===== src/rtl/stepper_pkg.sv =====
// stepper_pkg: shared state codes, defaults and helpers for the step/direction generator
package stepper_pkg;
  localparam int DEF_MOTORS = 6;
  localparam int DEF_CNT_W = 10;
  localparam logic DIR_FWD = 1'b0;
  localparam logic DIR_REV = 1'b1;
  typedef logic [2:0] state_t;
  localparam state_t IDLE = 3'd0, SETUP = 3'd1, HIGH = 3'd2, LOW = 3'd3, DONE = 3'd4;
  function automatic logic is_onehot(input logic [31:0] v);
    return v != 0 && (v & (v - 1)) == 0;
  endfunction
endpackage


===== src/rtl/step_pulse_gen_timer.sv =====
// step_timer: reloadable down-counter, expired is high while the count sits at zero
module step_timer #(
  parameter int W = 16
) (
  input  logic         sysclk,
  input  logic         rst,
  input  logic         load,
  input  logic [W-1:0] val,
  output logic         expired
);
  logic [W-1:0] cnt;
  always_ff @(posedge sysclk or negedge rst)
    if (!rst) cnt <= '0;
    else cnt <= load ? val : cnt - W'(cnt != '0);
  assign expired = cnt == '0;
endmodule


===== src/rtl/step_pulse_gen.sv =====
// step_pulse_gen: step/direction pulse generator for NUM_MOTORS stepper drivers
// STEP_PULSE_GEN_RAMP_EN adds a soft start: 4x half-period for pulses 1-4, 2x for pulses 5-8
module step_pulse_gen import stepper_pkg::*; #(
  parameter int NUM_MOTORS = DEF_MOTORS,
  parameter int CNT_W      = DEF_CNT_W,
  parameter int HALF_PER   = 25000,
  parameter int DIV_W      = 16
) (
  input  logic                  sysclk,
  input  logic                  rst,
  input  logic                  Start,
  input  logic [CNT_W-1:0]      PulseNum,
  input  logic [NUM_MOTORS-1:0] DR,
  input  logic [NUM_MOTORS-1:0] Motor,
  input  logic                  Stop,
  output logic [NUM_MOTORS-1:0] PUL,
  output logic [NUM_MOTORS-1:0] DIR,
  output logic                  Busy,
  output logic                  Done,
  output logic [CNT_W-1:0]      Remain
);
  localparam logic [DIV_W-1:0] HP = DIV_W'(HALF_PER - 1);
  state_t state, nxt;
  logic [NUM_MOTORS-1:0] mot;
  logic go, load, expired;
  logic [DIV_W-1:0] val;
  assign go = state == IDLE && Start && !Stop && PulseNum != '0 && is_onehot(32'(Motor));
  always_comb
    nxt = state == IDLE ? (go ? SETUP : IDLE) :
          state == DONE ? IDLE :
          Stop          ? IDLE :
          !expired      ? state :
          state == SETUP ? HIGH :
          state == HIGH  ? LOW :
          Remain != '0   ? HIGH : DONE;
  // every state change reloads the timer, which is what clears the divider
  assign load = nxt != state;
`ifdef STEP_PULSE_GEN_RAMP_EN
  localparam logic [DIV_W-1:0] HP2 = DIV_W'(2 * HALF_PER - 1);
  localparam logic [DIV_W-1:0] HP4 = DIV_W'(4 * HALF_PER - 1);
  logic [CNT_W-1:0] emit;
  assign val = nxt == SETUP ? HP : emit < CNT_W'(4) ? HP4 : emit < CNT_W'(8) ? HP2 : HP;
  always_ff @(posedge sysclk or negedge rst)
    if (!rst) emit <= '0;
    else if (go) emit <= '0;
    else if (state == HIGH && nxt == LOW) emit <= emit + CNT_W'(1);
`else
  assign val = HP;
`endif
  step_timer #(.W(DIV_W)) u_timer (
    .sysclk (sysclk),
    .rst    (rst),
    .load   (load),
    .val    (val),
    .expired(expired)
  );
  // outputs lag the state by one cycle, except Busy which follows the next state
  always_ff @(posedge sysclk or negedge rst)
    if (!rst) begin
      state  <= IDLE;
      PUL    <= '0;
      DIR    <= '0;
      Busy   <= 1'b0;
      Done   <= 1'b0;
      Remain <= '0;
      mot    <= '0;
    end else begin
      state <= nxt;
      Busy  <= nxt != IDLE;
      Done  <= state == DONE;
      PUL   <= state == HIGH && !Stop ? mot : '0;
      if (go) begin
        mot    <= Motor;
        Remain <= PulseNum;
        DIR    <= DR;
      end else if (state == HIGH && nxt == LOW) Remain <= Remain - CNT_W'(1);
    end
endmodule


===== config.mk =====
export PLATFORM = asap7
export DESIGN_NAME = step_pulse_gen
export DESIGN_NICKNAME = d
export VERILOG_FILES = /design/src/rtl/stepper_pkg.sv /design/src/rtl/step_pulse_gen_timer.sv /design/src/rtl/step_pulse_gen.sv
export SDC_FILE = /design/constraint.sdc
export NUM_CORES = 1
export LEC_CHECK = 0
export BUFFER_PORTS_ARGS = -buffer_cell BUFx2_ASAP7_75t_R
export CORE_MARGIN = 1
export CORE_UTILIZATION = 52
export CORNER = BC
export DETAILED_ROUTE_END_ITERATION = 16
export GPL_TIMING_DRIVEN = 0
export PLACE_DENSITY_LB_ADDON = 0.1
export SYNTH_ARGS = -nofsm -noshare
export SYNTH_HDL_FRONTEND = slang
export SYNTH_HIERARCHICAL = 1
export SYNTH_MINIMUM_KEEP_SIZE = 0
export SYNTH_SLANG_ARGS = --single-unit

===== constraint.sdc =====
# times in ps, capacitances in fF
create_clock -name sysclk -period 356 [get_ports sysclk]
set_input_delay 106.8 -clock sysclk [delete_from_list [all_inputs] [get_ports sysclk]]
set_output_delay 106.8 -clock sysclk [all_outputs]
set_load 2 [all_outputs]

# Word-level counts from Yosys, hierarchy flattened

Index checks and enable logic that the tools add are counted.

Add/subtract/negate cells: 3
Reduce and logical (&&, ||, !) cells: 17
Eq/ne operators: 5
Bitwise operators: 1
Multiplexer cells: 12

Operator list:

| cell                                                                 | count |
|---|---|
| 6-bit by 32-bit bitwise AND with 32-bit output                       | 1 |
| 32-bit zero test                                                     | 1 |
| 3-bit two-way mux                                                    | 7 |
| 10-bit two-way mux                                                   | 2 |
| 10-bit nonzero test                                                  | 2 |
| 16-bit zero test                                                     | 1 |
| 16-bit two-way mux                                                   | 1 |
| 16-bit nonzero test                                                  | 1 |
| 16-bit by 1-bit subtractor with 16-bit output                        | 1 |
| 10-bit by 1-bit subtractor with 10-bit output, second input constant | 1 |
| 1-bit logical AND                                                    | 7 |
| 6-bit by 1-bit subtractor with 7-bit output, second input constant   | 1 |
| 3-bit by 2-bit == test with 1-bit output, second input constant      | 2 |
| 6-bit two-way mux                                                    | 1 |
| 6-bit nonzero test                                                   | 1 |
| 3-bit by 1-bit == test with 1-bit output, second input constant      | 1 |
| 3-bit == test, second input constant                                 | 1 |
| 3-bit zero test                                                      | 1 |
| 3-bit inequality test                                                | 1 |
| 3-bit nonzero test                                                   | 1 |
| 2-bit nonzero test                                                   | 1 |
| 1-bit zero test                                                      | 1 |
| 1-bit two-way mux                                                    | 1 |

Register bits after elaboration: 49
Logic and storage cells: 46
Output and inout port bits: 24

# Depth between registers and ports, before layout

Gate-level depths: netlist (run 1).

Word-level depth: 12
Depth in mapped cells: 16

# Modules after synthesis

Netlist (run 1), hierarchy kept.

Modules (own cells, without submodules):

| module         | times used | cells each | area an instance (µm²) | sequential area each (µm²) |
|---|---|---|---|---|
| step_pulse_gen | 1          | 205        | 27.862                 | 12.510 |
| step_timer     | 1          | 115        | 16.927                 | 6.065 |

# Worst setup path before layout (run 1)

Ideal clock, no wire load.

Path type: register -> register
Start point: register u_timer.cnt[6]
End point: register u_timer.cnt[14]
Slack: -28.4 ps
Clock period less this slack: 384.4 ps
Arrival time: 376.8 ps
Stages on the path, launching flop included: 17
Path buffers: 6
Path through: DFFASRHQNx1 BUFx6f AND4x1 BUFx6f AND4x2 BUFx12f BUFx2 NAND2x1 OR3x1 AO21x1 AND2x2 OR5x1 BUFx2 INVx1 BUFx2 AND3x1 AOI211x1

Longest elaborated chain between the ends: 7

RTL lines:

| what                   | line                       | source |
|---|---|---|
| from (decl)            | step_pulse_gen_timer.sv:11 | `logic [W-1:0] cnt;` |
| from (signal assigned) | step_pulse_gen_timer.sv:14 | `else cnt <= load ? val : cnt - W'(cnt != '0);` |
| 16-bit zero test       | step_pulse_gen_timer.sv:15 | `assign expired = cnt == '0;` |
| net expired            | step_pulse_gen.sv:25       | `logic go, load, expired;` |
| 3-bit two-way mux      | step_pulse_gen.sv:32       | `!expired ? state :` |
| 3-bit two-way mux      | step_pulse_gen.sv:31       | `Stop ? IDLE :` |
| 3-bit two-way mux      | step_pulse_gen.sv:30       | `state == DONE ? IDLE :` |
| 3-bit two-way mux      | step_pulse_gen.sv:29       | `nxt = state == IDLE ? (go ? SETUP : IDLE) :` |
| 3-bit inequality test  | step_pulse_gen.sv:37       | `assign load = nxt != state;` |
| net load               | step_pulse_gen.sv:25       |  |
| 16-bit two-way mux     | step_pulse_gen_timer.sv:14 |  |

The timed path passes the listed nets, and every way through them passes these cells.
A chain may end at the register's enable or synchronous reset.

# Worst setup path after layout (run 1)

Start point: register u_timer.cnt[6]
End point: register u_timer.cnt[2]

The elaborated chain is that of the path after synthesis.

==> results.json, run 1 <==
{
  "status": "completed",
  "worst_path_max_delay_cell": "DFFASRHQNx1",
  "final_layout_size_suffix_gt1_frac": 0.3274,
  "synth.area.top_cells": "DFFASRHQNx1 41%, AO21x1 5.5%, INVx1 4.2%",
  "post-place-ws_ps": -15.74,
  "worst_setup_path_end_kind": "flop",
  "relSlewSlack": 0.4984,
  "cp_slowest_stage_delay_ps": 47,
  "syn_area_um2": 44.79,
  "drtPass1Iterations": 2,
  "drtIter0Drc": 58,
  "wire_per_inst_um": 1.627,
  "postCtsHoldBufs": 0,
  "crit_arrival_ps": 390,
  "maxCapViolCount": 0,
  "ant_nets": 0,
  "port-buffer-count": 48,
  "path_cells": "BUFx6f, AND4x1, BUFx6f, AND4x2, BUFx12f, BUFx4f, NAND2x1, OR3x1, AO21x2, AND2x2, OR5x1, BUFx6f, INVx4, AND2x2, OAI21x1, OA211x2",
  "cts.sinks": 49,
  "drc": 0,
  "crit_top_cell": "BUFx6f",
  "die-area_um2": 127.2,
  "nets": 477,
  "async_reset_ff_frac": 1.000,
  "cts.reportedPaths.clkPinSlew_ps": 34,
  "synthFlopType": "DFFASRHQNx1",
  "cts_tree": "done",
  "gp_congestion": 0.5619,
  "yosys.cell_count.top_type": "DFFASRHQNx1",
  "syn_inst": 320,
  "synth_top_area_share": 0.4147,
  "synth_area_per_cell_um2": 0.1400,
  "first_global_vias": 3136,
  "skew_ps": 6.179,
  "cts_inserted_buffers": 5,
  "ys_types": 43,
  "ioPinCount": 50,
  "routed-via-count": 3384,
  "antenna_cells": 0,
  "fmax_ghz": 2.874,
  "track_usage": 0.08356,
  "wl_um": 846,
  "die_y_um": 11.28,
  "synth_top_area_cell": "DFFASRHQNx1",
  "r2r_setup_slack_ps": 8,
  "grt_setup_unrepaired": "no",
  "worst_pin_slew_ps": 160.5,
  "worst_hold_slack_ps": 39.54,
  "seq_area_frac_synth": 0.4147,
  "ys_ff_latch": 49,
  "min_path_type": "reg -> reg",
  "power.leakage_nw": 28.48,
  "dp_hpwl_um": 619.6,
  "path_max_fanout": 8,
  "rows": 34,
  "ir_drop_mv": 3.195,
  "period_needed_ps": 348.0,
  "setup_ws_ps": 8.014,
  "root_buffer": "BUFx2",
  "hold_viol": 0,
  "cts.path.max_buffers": 2,
  "core_region_area_um2": 84.77,
  "grt_pass1_wl_mm": 1.382,
  "cts-htree-levels": 2,
  "grt_max_degree": 50,
  "yosysWarnings": 33,
  "setup_viol": 0,
  "drv_slew": 0,
  "n_fill_cell": 508,
  "power_uw": 722.5,
  "crit_type": "reg -> reg",
  "start_util": 0.5284,
  "fp.dieW_um": 11.28,
  "grt.overflow.total": 0,
  "cp-start-kind": "flop",
  "fin_crit_sh": 0.9775,
  "power_density_nw_per_um2": 13080,
  "clk-insertion-delay-late_ps": 43,
  "vias_per_cell": 6.508,
  "area.growth.synth_to_final_pct": 23.27,
  "crit_required_ps": 398,
  "setup_tns_ps": 0,
  "synthTopCellsByCount": "49 x DFFASRHQNx1, 43 x INVx1, 28 x AO21x1"
}
==> power by group <==
group	internal, mW	switching (mW)	total, mW	leakage, nW
Sequential	0.260	0.0575	0.318	5.58
Clock	0.0268	0.0698	0.0966	0.391
Combinational	0.161	0.147	0.308	22.5
Total	0.448	0.274	0.722	28.5
==> worst paths after layout <==
kind,start,endpoint,depth (start not counted)
worst max-delay path,u_timer/cnt[6],u_timer/cnt[2],16
worst min-delay path,mot[0],PUL[0],1
worst max register to register,u_timer/cnt[6],u_timer/cnt[2],16
worst min register to register,mot[0],PUL[0],1
max in group asynchronous,rst,u_timer/cnt[4],1
min in group asynchronous,rst,u_timer/cnt[15],1
==> repair_timing <==
action                     4_1_cts  5_1_grt
setup buffers                    5        8
setup endpoints to repair       16       14
gates cloned                     1        0
pin swaps                        1        1
resized for setup                6        1
hold endpoints to repair         0        0
==> worst max-delay path: cells and delay by family, from the launching register on <==
kind            cells  cell delay, ps
flops               1              47
compound gates      3              57
buf+inv             6              90
simple gates        7             148
==> sequential cells by signal, summed over array words and instances, names as in the netlist <==
signal       cells
Busy             1
DIR              6
Done             1
PUL              6
Remain          10
mot              6
state            3
u_timer/cnt     16
==> metal layers <==
metal / track usage / share of wire / wire (um) / up-vias
M1: - / - / - / 1311
M2: 0.1890 / 0.38 / 320 / 1856
M3: 0.1683 / 0.49 / 414 / 191
M4: 0.02841 / 0.10 / 85 / 26
M5: 0.02346 / 0.031 / 26 / 0
M6: 0 / 0 / 0 / 0
M7: 0 / 0 / 0 / -
==> through the flow <==
| stage | instance area, um^2 | std cells | utilization |
|---|---|---|---|
| 2_1_floorplan | 47.71 | 382 | - |
| 3_3_place_gp | 53.19 | 498 | 0.6275 |
| 3_5_place_dp | 53.19 | 498 | 0.6275 |
| 4_1_cts | 54.49 | 512 | 0.6428 |
| 5_1_grt | 55.21 | 520 | 0.6514 |
| 6_report | 55.21 | 520 | 0.6514 |
==> kinds of logic after synthesis <==
group / after synthesis / share of synthesized area
AOI/OAI and AO/OA: 76 / 0.2028
xor gates and xnor gates: 3 / 0.01139
buffers and inverters: 63 / 0.08594
DFF: 49 / 0.4147
other: 3 / 0.002930
and+or+nand+nor: 126 / 0.2822
==> cell type report <==
| class | count | area [um^2] | area share |
|---|---|---|---|
| Clock inverter | 2 | 0.1750 | 0.003169 |
| Tap cell | 68 | 1.983 | 0.03591 |
| Buffer | 20 | 2.304 | 0.04172 |
| Sequential cell | 49 | 18.57 | 0.3364 |
| Clock buffer | 6 | 0.4374 | 0.007922 |
| Timing Repair Buffer | 62 | 4.724 | 0.08556 |
| Multi-Input combinational cell | 205 | 22.25 | 0.4030 |
| Tie cell | 65 | 2.843 | 0.05149 |
| Inverter | 43 | 1.925 | 0.03486 |
==> cells in the final DEF, fill, tap and decap left out, types with 3 or more instances in the layout <==
cell / netlist / routed
NAND3x1: 5 / 5
AND4x2: 8 / 8
BUFx6f: 3 / 7
NOR2x1: 19 / 19
OA22x2: 5 / 5
OR3x1: 10 / 10
AO21x1: 28 / 27
TIEHIx1: 2 / 57
TIELOx1: 1 / 8
AND2x2: 19 / 19
DFFASRHQNx1: 49 / 49
AND3x1: 9 / 9
OR5x1: 5 / 5
AO22x1: 4 / 4
OAI21x1: 8 / 8
AND5x1: 4 / 4
OR4x1: 11 / 11
OA21x2: 4 / 4
OR2x2: 3 / 3
NOR3x1: 3 / 3
OA211x2: 6 / 6
AND4x1: 7 / 7
BUFx2: 9 / 58
AO32x1: 3 / 3
INVx4: 0 / 3
NAND2x1: 18 / 18
INVx1: 43 / 42
AOI211x1: 4 / 4
BUFx3: 7 / 21
AOI21x1: 5 / 5
(Power assumes the default switching activity.)
==> inputs of run 2 (changes only) <==
--- a/config.mk
+++ b/config.mk
@@ -7,7 +7,7 @@
 export LEC_CHECK = 0
 export BUFFER_PORTS_ARGS = -buffer_cell BUFx2_ASAP7_75t_R
 export CORE_MARGIN = 1
-export CORE_UTILIZATION = 52
+export CORE_UTILIZATION = 50
 export CORNER = BC
 export DETAILED_ROUTE_END_ITERATION = 16
 export GPL_TIMING_DRIVEN = 0
==> run 2 against run 1 <==
Net effect:
- clock skew fell by 1.0 ps
- routed wire length rose by 0.24%
- design area fell by 0.32%
- clock power rose by 9.7%
- first-iteration DRC count rose by 3.4%
- sequential power barely moved
- sequential cell count did not move
- register-to-register slack improved by 2 ps
- cell count fell by 0.58%
- combinational power fell by 1%
- highest routed layer unchanged
==> results.json, run 2 (synthesis results as in run 1) <==
{
  "status": "completed",
  "worst_pin_slew_ps": 160.1,
  "r2r_start": "u_timer/cnt[6]",
  "hp-start": "mot[3]",
  "cts.sinks": 49,
  "fin_crit_sh": 0.9723,
  "gp_congestion": 0.5466,
  "vias_per_cell": 6.495,
  "top_register": "u_timer/cnt",
  "hold_viol": 0,
  "ir_drop_mv": 2.855,
  "root_buffer": "BUFx2",
  "path_buf_inv": 7,
  "power_density_nw_per_um2": 13220,
  "r2r_setup_slack_ps": 10,
  "hold_depth": 1,
  "largest_reg_flops": 16,
  "first_global_vias": 3126,
  "core_region_area_um2": 86.26,
  "wire_per_inst_um": 1.640,
  "path_max_fanout": 8,
  "cts.path.max_buffers": 2,
  "maxCapViolCount": 0,
  "layout_common_cells": "57 x TIEHIx1, 57 x BUFx2, 49 x DFFASRHQNx1",
  "multi_input_area_um2": 22.25,
  "post-route-util": 0.6381,
  "clk-insertion-delay-late_ps": 43,
  "worst_setup_path_end_kind": "flop",
  "relSlewSlack": 0.4998,
  "skew_ps": 5.151,
  "die-area_um2": 131.4,
  "post-place-ws_ps": -15.72,
  "m3_usage": 0.1526,
  "period_needed_ps": 346.1,
  "crit_type": "reg -> reg",
  "grt.overflow.total": 0,
  "min_path_type": "reg -> reg",
  "reg.largest.list": "u_timer/cnt: 16 flops, Remain: 10 flops",
  "top_usage_layer": "M2",
  "grt_use_m4": 0.02405,
  "die_y_um": 11.46,
  "drtIter0Drc": 60,
  "setup_tns_ps": 0,
  "grt_max_degree": 50,
  "crit_required_ps": 395,
  "rr_worst_depth": 16,
  "drc": 0,
  "path_cells": "BUFx6f, AND4x1, BUFx6f, AND4x2, BUFx12f, BUFx4f, INVx1, OR3x2, AOI221x1, XNOR2x1, OR5x1, BUFx6f, INVx4, NAND2x1, AO21x1, OA211x2",
  "track_usage": 0.07969,
  "power.leakage_nw": 28.30,
  "fmax_ghz": 2.889,
  "port-buffer-count": 48,
  "grt_pass1_wl_mm": 1.411,
  "cts_tree": "done",
  "use_m2": 0.1933,
  "final_layout_size_suffix_gt1_frac": 0.3229,
  "cts-htree-levels": 2,
  "setup_ws_ps": 9.856,
  "setup_viol": 0,
  "wl_m4_um": 84,
  "r2r_end": "u_timer/cnt[7]",
  "drtPass1Iterations": 3,
  "worst_path_max_delay_cell": "DFFASRHQNx1",
  "nets": 474,
  "cts.reportedPaths.clkPinSlew_ps": 34,
  "critical_path.top_delay_family": "simple AND/OR/NAND/NOR gates",
  "drv_slew": 0,
  "worst_hold_slack_ps": 38.97,
  "antenna_cells": 0,
  "start_util": 0.5193,
  "crit_top_cell": "BUFx6f",
  "fp.dieW_um": 11.46,
  "area.growth.synth_to_final_pct": 22.88,
  "dp_hpwl_um": 625.9,
  "crit_arrival_ps": 385,
  "cp_slowest_stage_delay_ps": 48,
  "seqCellArea_um2": 18.57,
  "routed-via-count": 3358,
  "cp-start-kind": "flop",
  "hold_end": "PUL[3]",
  "ant_nets": 0,
  "rows": 34,
  "wl_m2_um": 332,
  "wl_um": 848,
  "n_fill_cell": 477,
  "cts_inserted_buffers": 5,
  "wl_m3_um": 406,
  "grt_setup_unrepaired": "no",
  "ioPinCount": 50
}
[run 2: cell types whose count changed in the layout (fill, tap and decap cells not counted)]
cell   previous run  this run
INVx4             3         2
BUFx2            58        57
INVx3             0         1
BUFx3            21        18
BUFx8             0         1
[run 2: final cells by class]
class / instances / area share
flip-flops and latches: 49 / 0.3375
tie cells: 65 / 0.05166
well taps: 68 / 0.03603
inverters: 43 / 0.03497
clock inverters: 2 / 0.002914
repair buffers: 59 / 0.08106
plain buffers: 20 / 0.04185
clock buffers: 6 / 0.009801
multi-input cells: 205 / 0.4042
[run 2: per-stage QoR]
step           instances  total power, mW  area, um^2
5_1_grt              517           0.7520       55.04
3_5_place_dp         498           0.6118       53.19
4_1_cts              511           0.7218       54.49
2_1_floorplan        382           0.5545       47.71
6_report             517           0.7279       55.04
3_3_place_gp         498           0.6083       53.19
[run 2: worst reg2reg max path: stages (launching register included)]
cell and delay (ps):
DFFASRHQNx1 48, BUFx6f 16, AND4x1 23, BUFx6f 16, AND4x2 32, BUFx12f 16, BUFx4f 16, INVx1 11
OR3x2 25, AOI221x1 18, XNOR2x1 9, OR5x1 36, BUFx6f 18, INVx4 11, NAND2x1 8, AO21x1 15
OA211x2 25
[run 2: what timing repair did]
item                       CTS  global route
hold buffers                 0             0
cloned                       1             0
setup endpoints to repair   16            14
setup buffers                4             6
gates resized for setup      6             1
pin swaps                    2             1
[run 2: worst max path at each step]
| stage | from | endpoint | slack [ps] | cells past startpoint |
|---|---|---|---|---|
| 2_1_floorplan | u_timer/cnt[6] | u_timer/cnt[11] | 4 | 15 |
| 3_3_place_gp | u_timer/cnt[2] | u_timer/cnt[10] | -15 | 14 |
| 3_5_place_dp | u_timer/cnt[2] | u_timer/cnt[10] | -16 | 14 |
| 4_1_cts | u_timer/cnt[6] | u_timer/cnt[11] | 1 | 15 |
| 5_1_grt | u_timer/cnt[6] | u_timer/cnt[8] | 1 | 16 |
| 6_report | u_timer/cnt[6] | u_timer/cnt[7] | 10 | 16 |
[run 2: per-layer routing]
layer	vias up	part of all wire
M1	1304	-
M2	1840	0.39
M3	186	0.48
M4	28	0.099
M5	0	0.028
M6	0	0
M7	-	0
[run 2: power breakdown]
group / internal [mW] / switching [mW]
registers: 0.260 / 0.0577
logic: 0.159 / 0.145
clock network: 0.0357 / 0.0703
==> inputs of run 3 (changes only) <==
--- a/config.mk
+++ b/config.mk
@@ -11,7 +11,7 @@
 export CORNER = BC
 export DETAILED_ROUTE_END_ITERATION = 16
 export GPL_TIMING_DRIVEN = 0
-export PLACE_DENSITY_LB_ADDON = 0.1
+export PLACE_DENSITY_LB_ADDON = 0.05
 export SYNTH_ARGS = -nofsm -noshare
 export SYNTH_HDL_FRONTEND = slang
 export SYNTH_HIERARCHICAL = 1
==> run 3 against run 2 <==
Net effect:
- register-to-register slack hardly changed
- routed wire length is 5.0% higher
- highest routed layer unchanged
- critical endpoint is now u_timer/cnt[11]
- critical path depth is 1 lower
- worst setup slack worse by 0.39 ps
- first-iteration DRC count is 110% higher
- clock power hardly changed
- via count is 0.42% higher
==> results.json, run 3 (synthesis results as in run 1) <==
{
  "grt_setup_unrepaired": "no",
  "top_register": "u_timer/cnt",
  "drv_slew": 0,
  "drtIter0Drc": 123,
  "layout_common_cells": "58 x BUFx2, 57 x TIEHIx1, 49 x DFFASRHQNx1",
  "crit_required_ps": 397,
  "setup_tns_ps": 0,
  "ioPinCount": 50,
  "worstSetupStartpoint": "u_timer/cnt[6]",
  "drtPass1Iterations": 4,
  "worst_hold_slack_ps": 37.24,
  "crit_type": "reg -> reg",
  "fmax_ghz": 2.886,
  "clk-insertion-delay-late_ps": 43,
  "wl_m4_um": 76,
  "design_area_um2": 55.14,
  "start_util": 0.5193,
  "cts.path.max_buffers": 2,
  "cts.sinks": 49,
  "fp.dieW_um": 11.46,
  "postCtsHoldBufs": 0,
  "cts.reportedPaths.clkPinSlew_ps": 35,
  "drc": 0,
  "power_uw": 732.7,
  "wl_m2_um": 365,
  "hold_viol": 0,
  "ir_drop_mv": 3.343,
  "power.leakage_nw": 28.45,
  "largest_reg_flops": 16,
  "fin_crit_sh": 0.9734,
  "worst_setup_path_end_kind": "flop",
  "die_y_um": 11.46,
  "min_path_type": "reg -> reg",
  "worst_pin_slew_ps": 166.7,
  "first_global_vias": 3111,
  "status": "completed",
  "skew_ps": 4.523,
  "postPlaceCellArea_um2": 53.19,
  "die-area_um2": 131.4,
  "track_usage": 0.08314,
  "path_max_fanout": 10,
  "maxCapViolCount": 0,
  "area.growth.synth_to_final_pct": 23.11,
  "setup_viol": 0,
  "reg.largest.list": "u_timer/cnt: 16 flops, Remain: 10 flops",
  "wl_um": 890,
  "routed-via-count": 3372,
  "cts_tree": "done",
  "core_region_area_um2": 86.26,
  "dp_hpwl_um": 650.2,
  "gp_congestion": 0.5355,
  "cts-htree-levels": 2,
  "grt_max_degree": 50,
  "wl_m3_um": 415,
  "cp-start-kind": "flop",
  "ant_nets": 0,
  "final_layout_size_suffix_gt1_frac": 0.3267,
  "crit_arrival_ps": 388,
  "rows": 34,
  "post-route-util": 0.6393,
  "grt_pass1_wl_mm": 1.456,
  "relSlewSlack": 0.4789,
  "wire_per_inst_um": 1.718,
  "port-buffer-count": 48,
  "grt.overflow.total": 0,
  "cts_inserted_buffers": 5,
  "antenna_cells": 0,
  "root_buffer": "BUFx2",
  "period_needed_ps": 346.5,
  "nets": 475,
  "power_density_nw_per_um2": 13290,
  "vias_per_cell": 6.510,
  "hp-start": "mot[2]",
  "layout_commonest_cell": "BUFx2",
  "r2r_start": "u_timer/cnt[6]"
}
[run 3: cell count changes in the layout (fill, tap and decap cells not counted)]
cell | previous run | this run
INVx2 | 0 | 1
INVx4 | 2 | 1
BUFx2 | 57 | 58
INVx5 | 0 | 1
INVx1 | 42 | 41
[run 3: cell type report]
class                      instances  area, um^2
timing repair buffer              60       4.534
clock inverter                     2      0.1604
tap                               68       1.983
buffer                            20       2.304
sequential                        49       18.57
inverter                          43       1.954
clock buffer                       6      0.5395
multi-input combinational        205       22.25
fill                             499       31.11
tie                               65       2.843
[run 3: timing repair]
action,CTS,global route
gates cloned,1,0
resized for setup,5,3
pin swaps,1,1
endpoints found under the setup margin,16,11
setup buffers,5,6
[run 3: per-stage QoR]
stage	instances	setup WS, ps
final	518	9.465
after global routing	518	1.749
after CTS	512	4.792
after detailed placement	498	-18.08
after global placement	498	-15.59
after floorplan	382	4.001
[run 3: report_power, final]
part,switching [mW],internal [mW],total (mW)
Sequential,0.0593,0.260,0.319
Combinational,0.146,0.161,0.307
Clock,0.0707,0.0357,0.106
[run 3: metal layers]
metal	share of wire	vias up	GRT usage
M1	-	1309	-
M2	0.41	1842	0.2015
M3	0.47	192	0.1584
M4	0.085	29	0.02284
M5	0.036	0	0.02612
M6	0	0	0
M7	0	-	0
[run 3: final timing paths]
kind,slack (ps),cells past startpoint,end
setup reg to reg,9,15,u_timer/cnt[11]
min in group asynchronous,88,1,Remain[4]
setup / recovery,9,15,u_timer/cnt[11]
hold / removal,37,1,PUL[2]
hold reg to reg,37,1,PUL[2]
max in group asynchronous,229,1,u_timer/cnt[10]
[run 3: critical path, cell delays in order, from the launching register on]
cell and delay, ps:
DFFASRHQNx1 48, BUFx6f 15, AND4x1 22, BUFx6f 16, AND4x2 31, BUFx12f 15
BUFx4f 15, NAND2x1 9, OR3x1 23, AO21x2 19, AND2x2 14, OR5x1 31
BUFx6f 18, BUFx6f 17, OR5x1 28, OA221x2 19
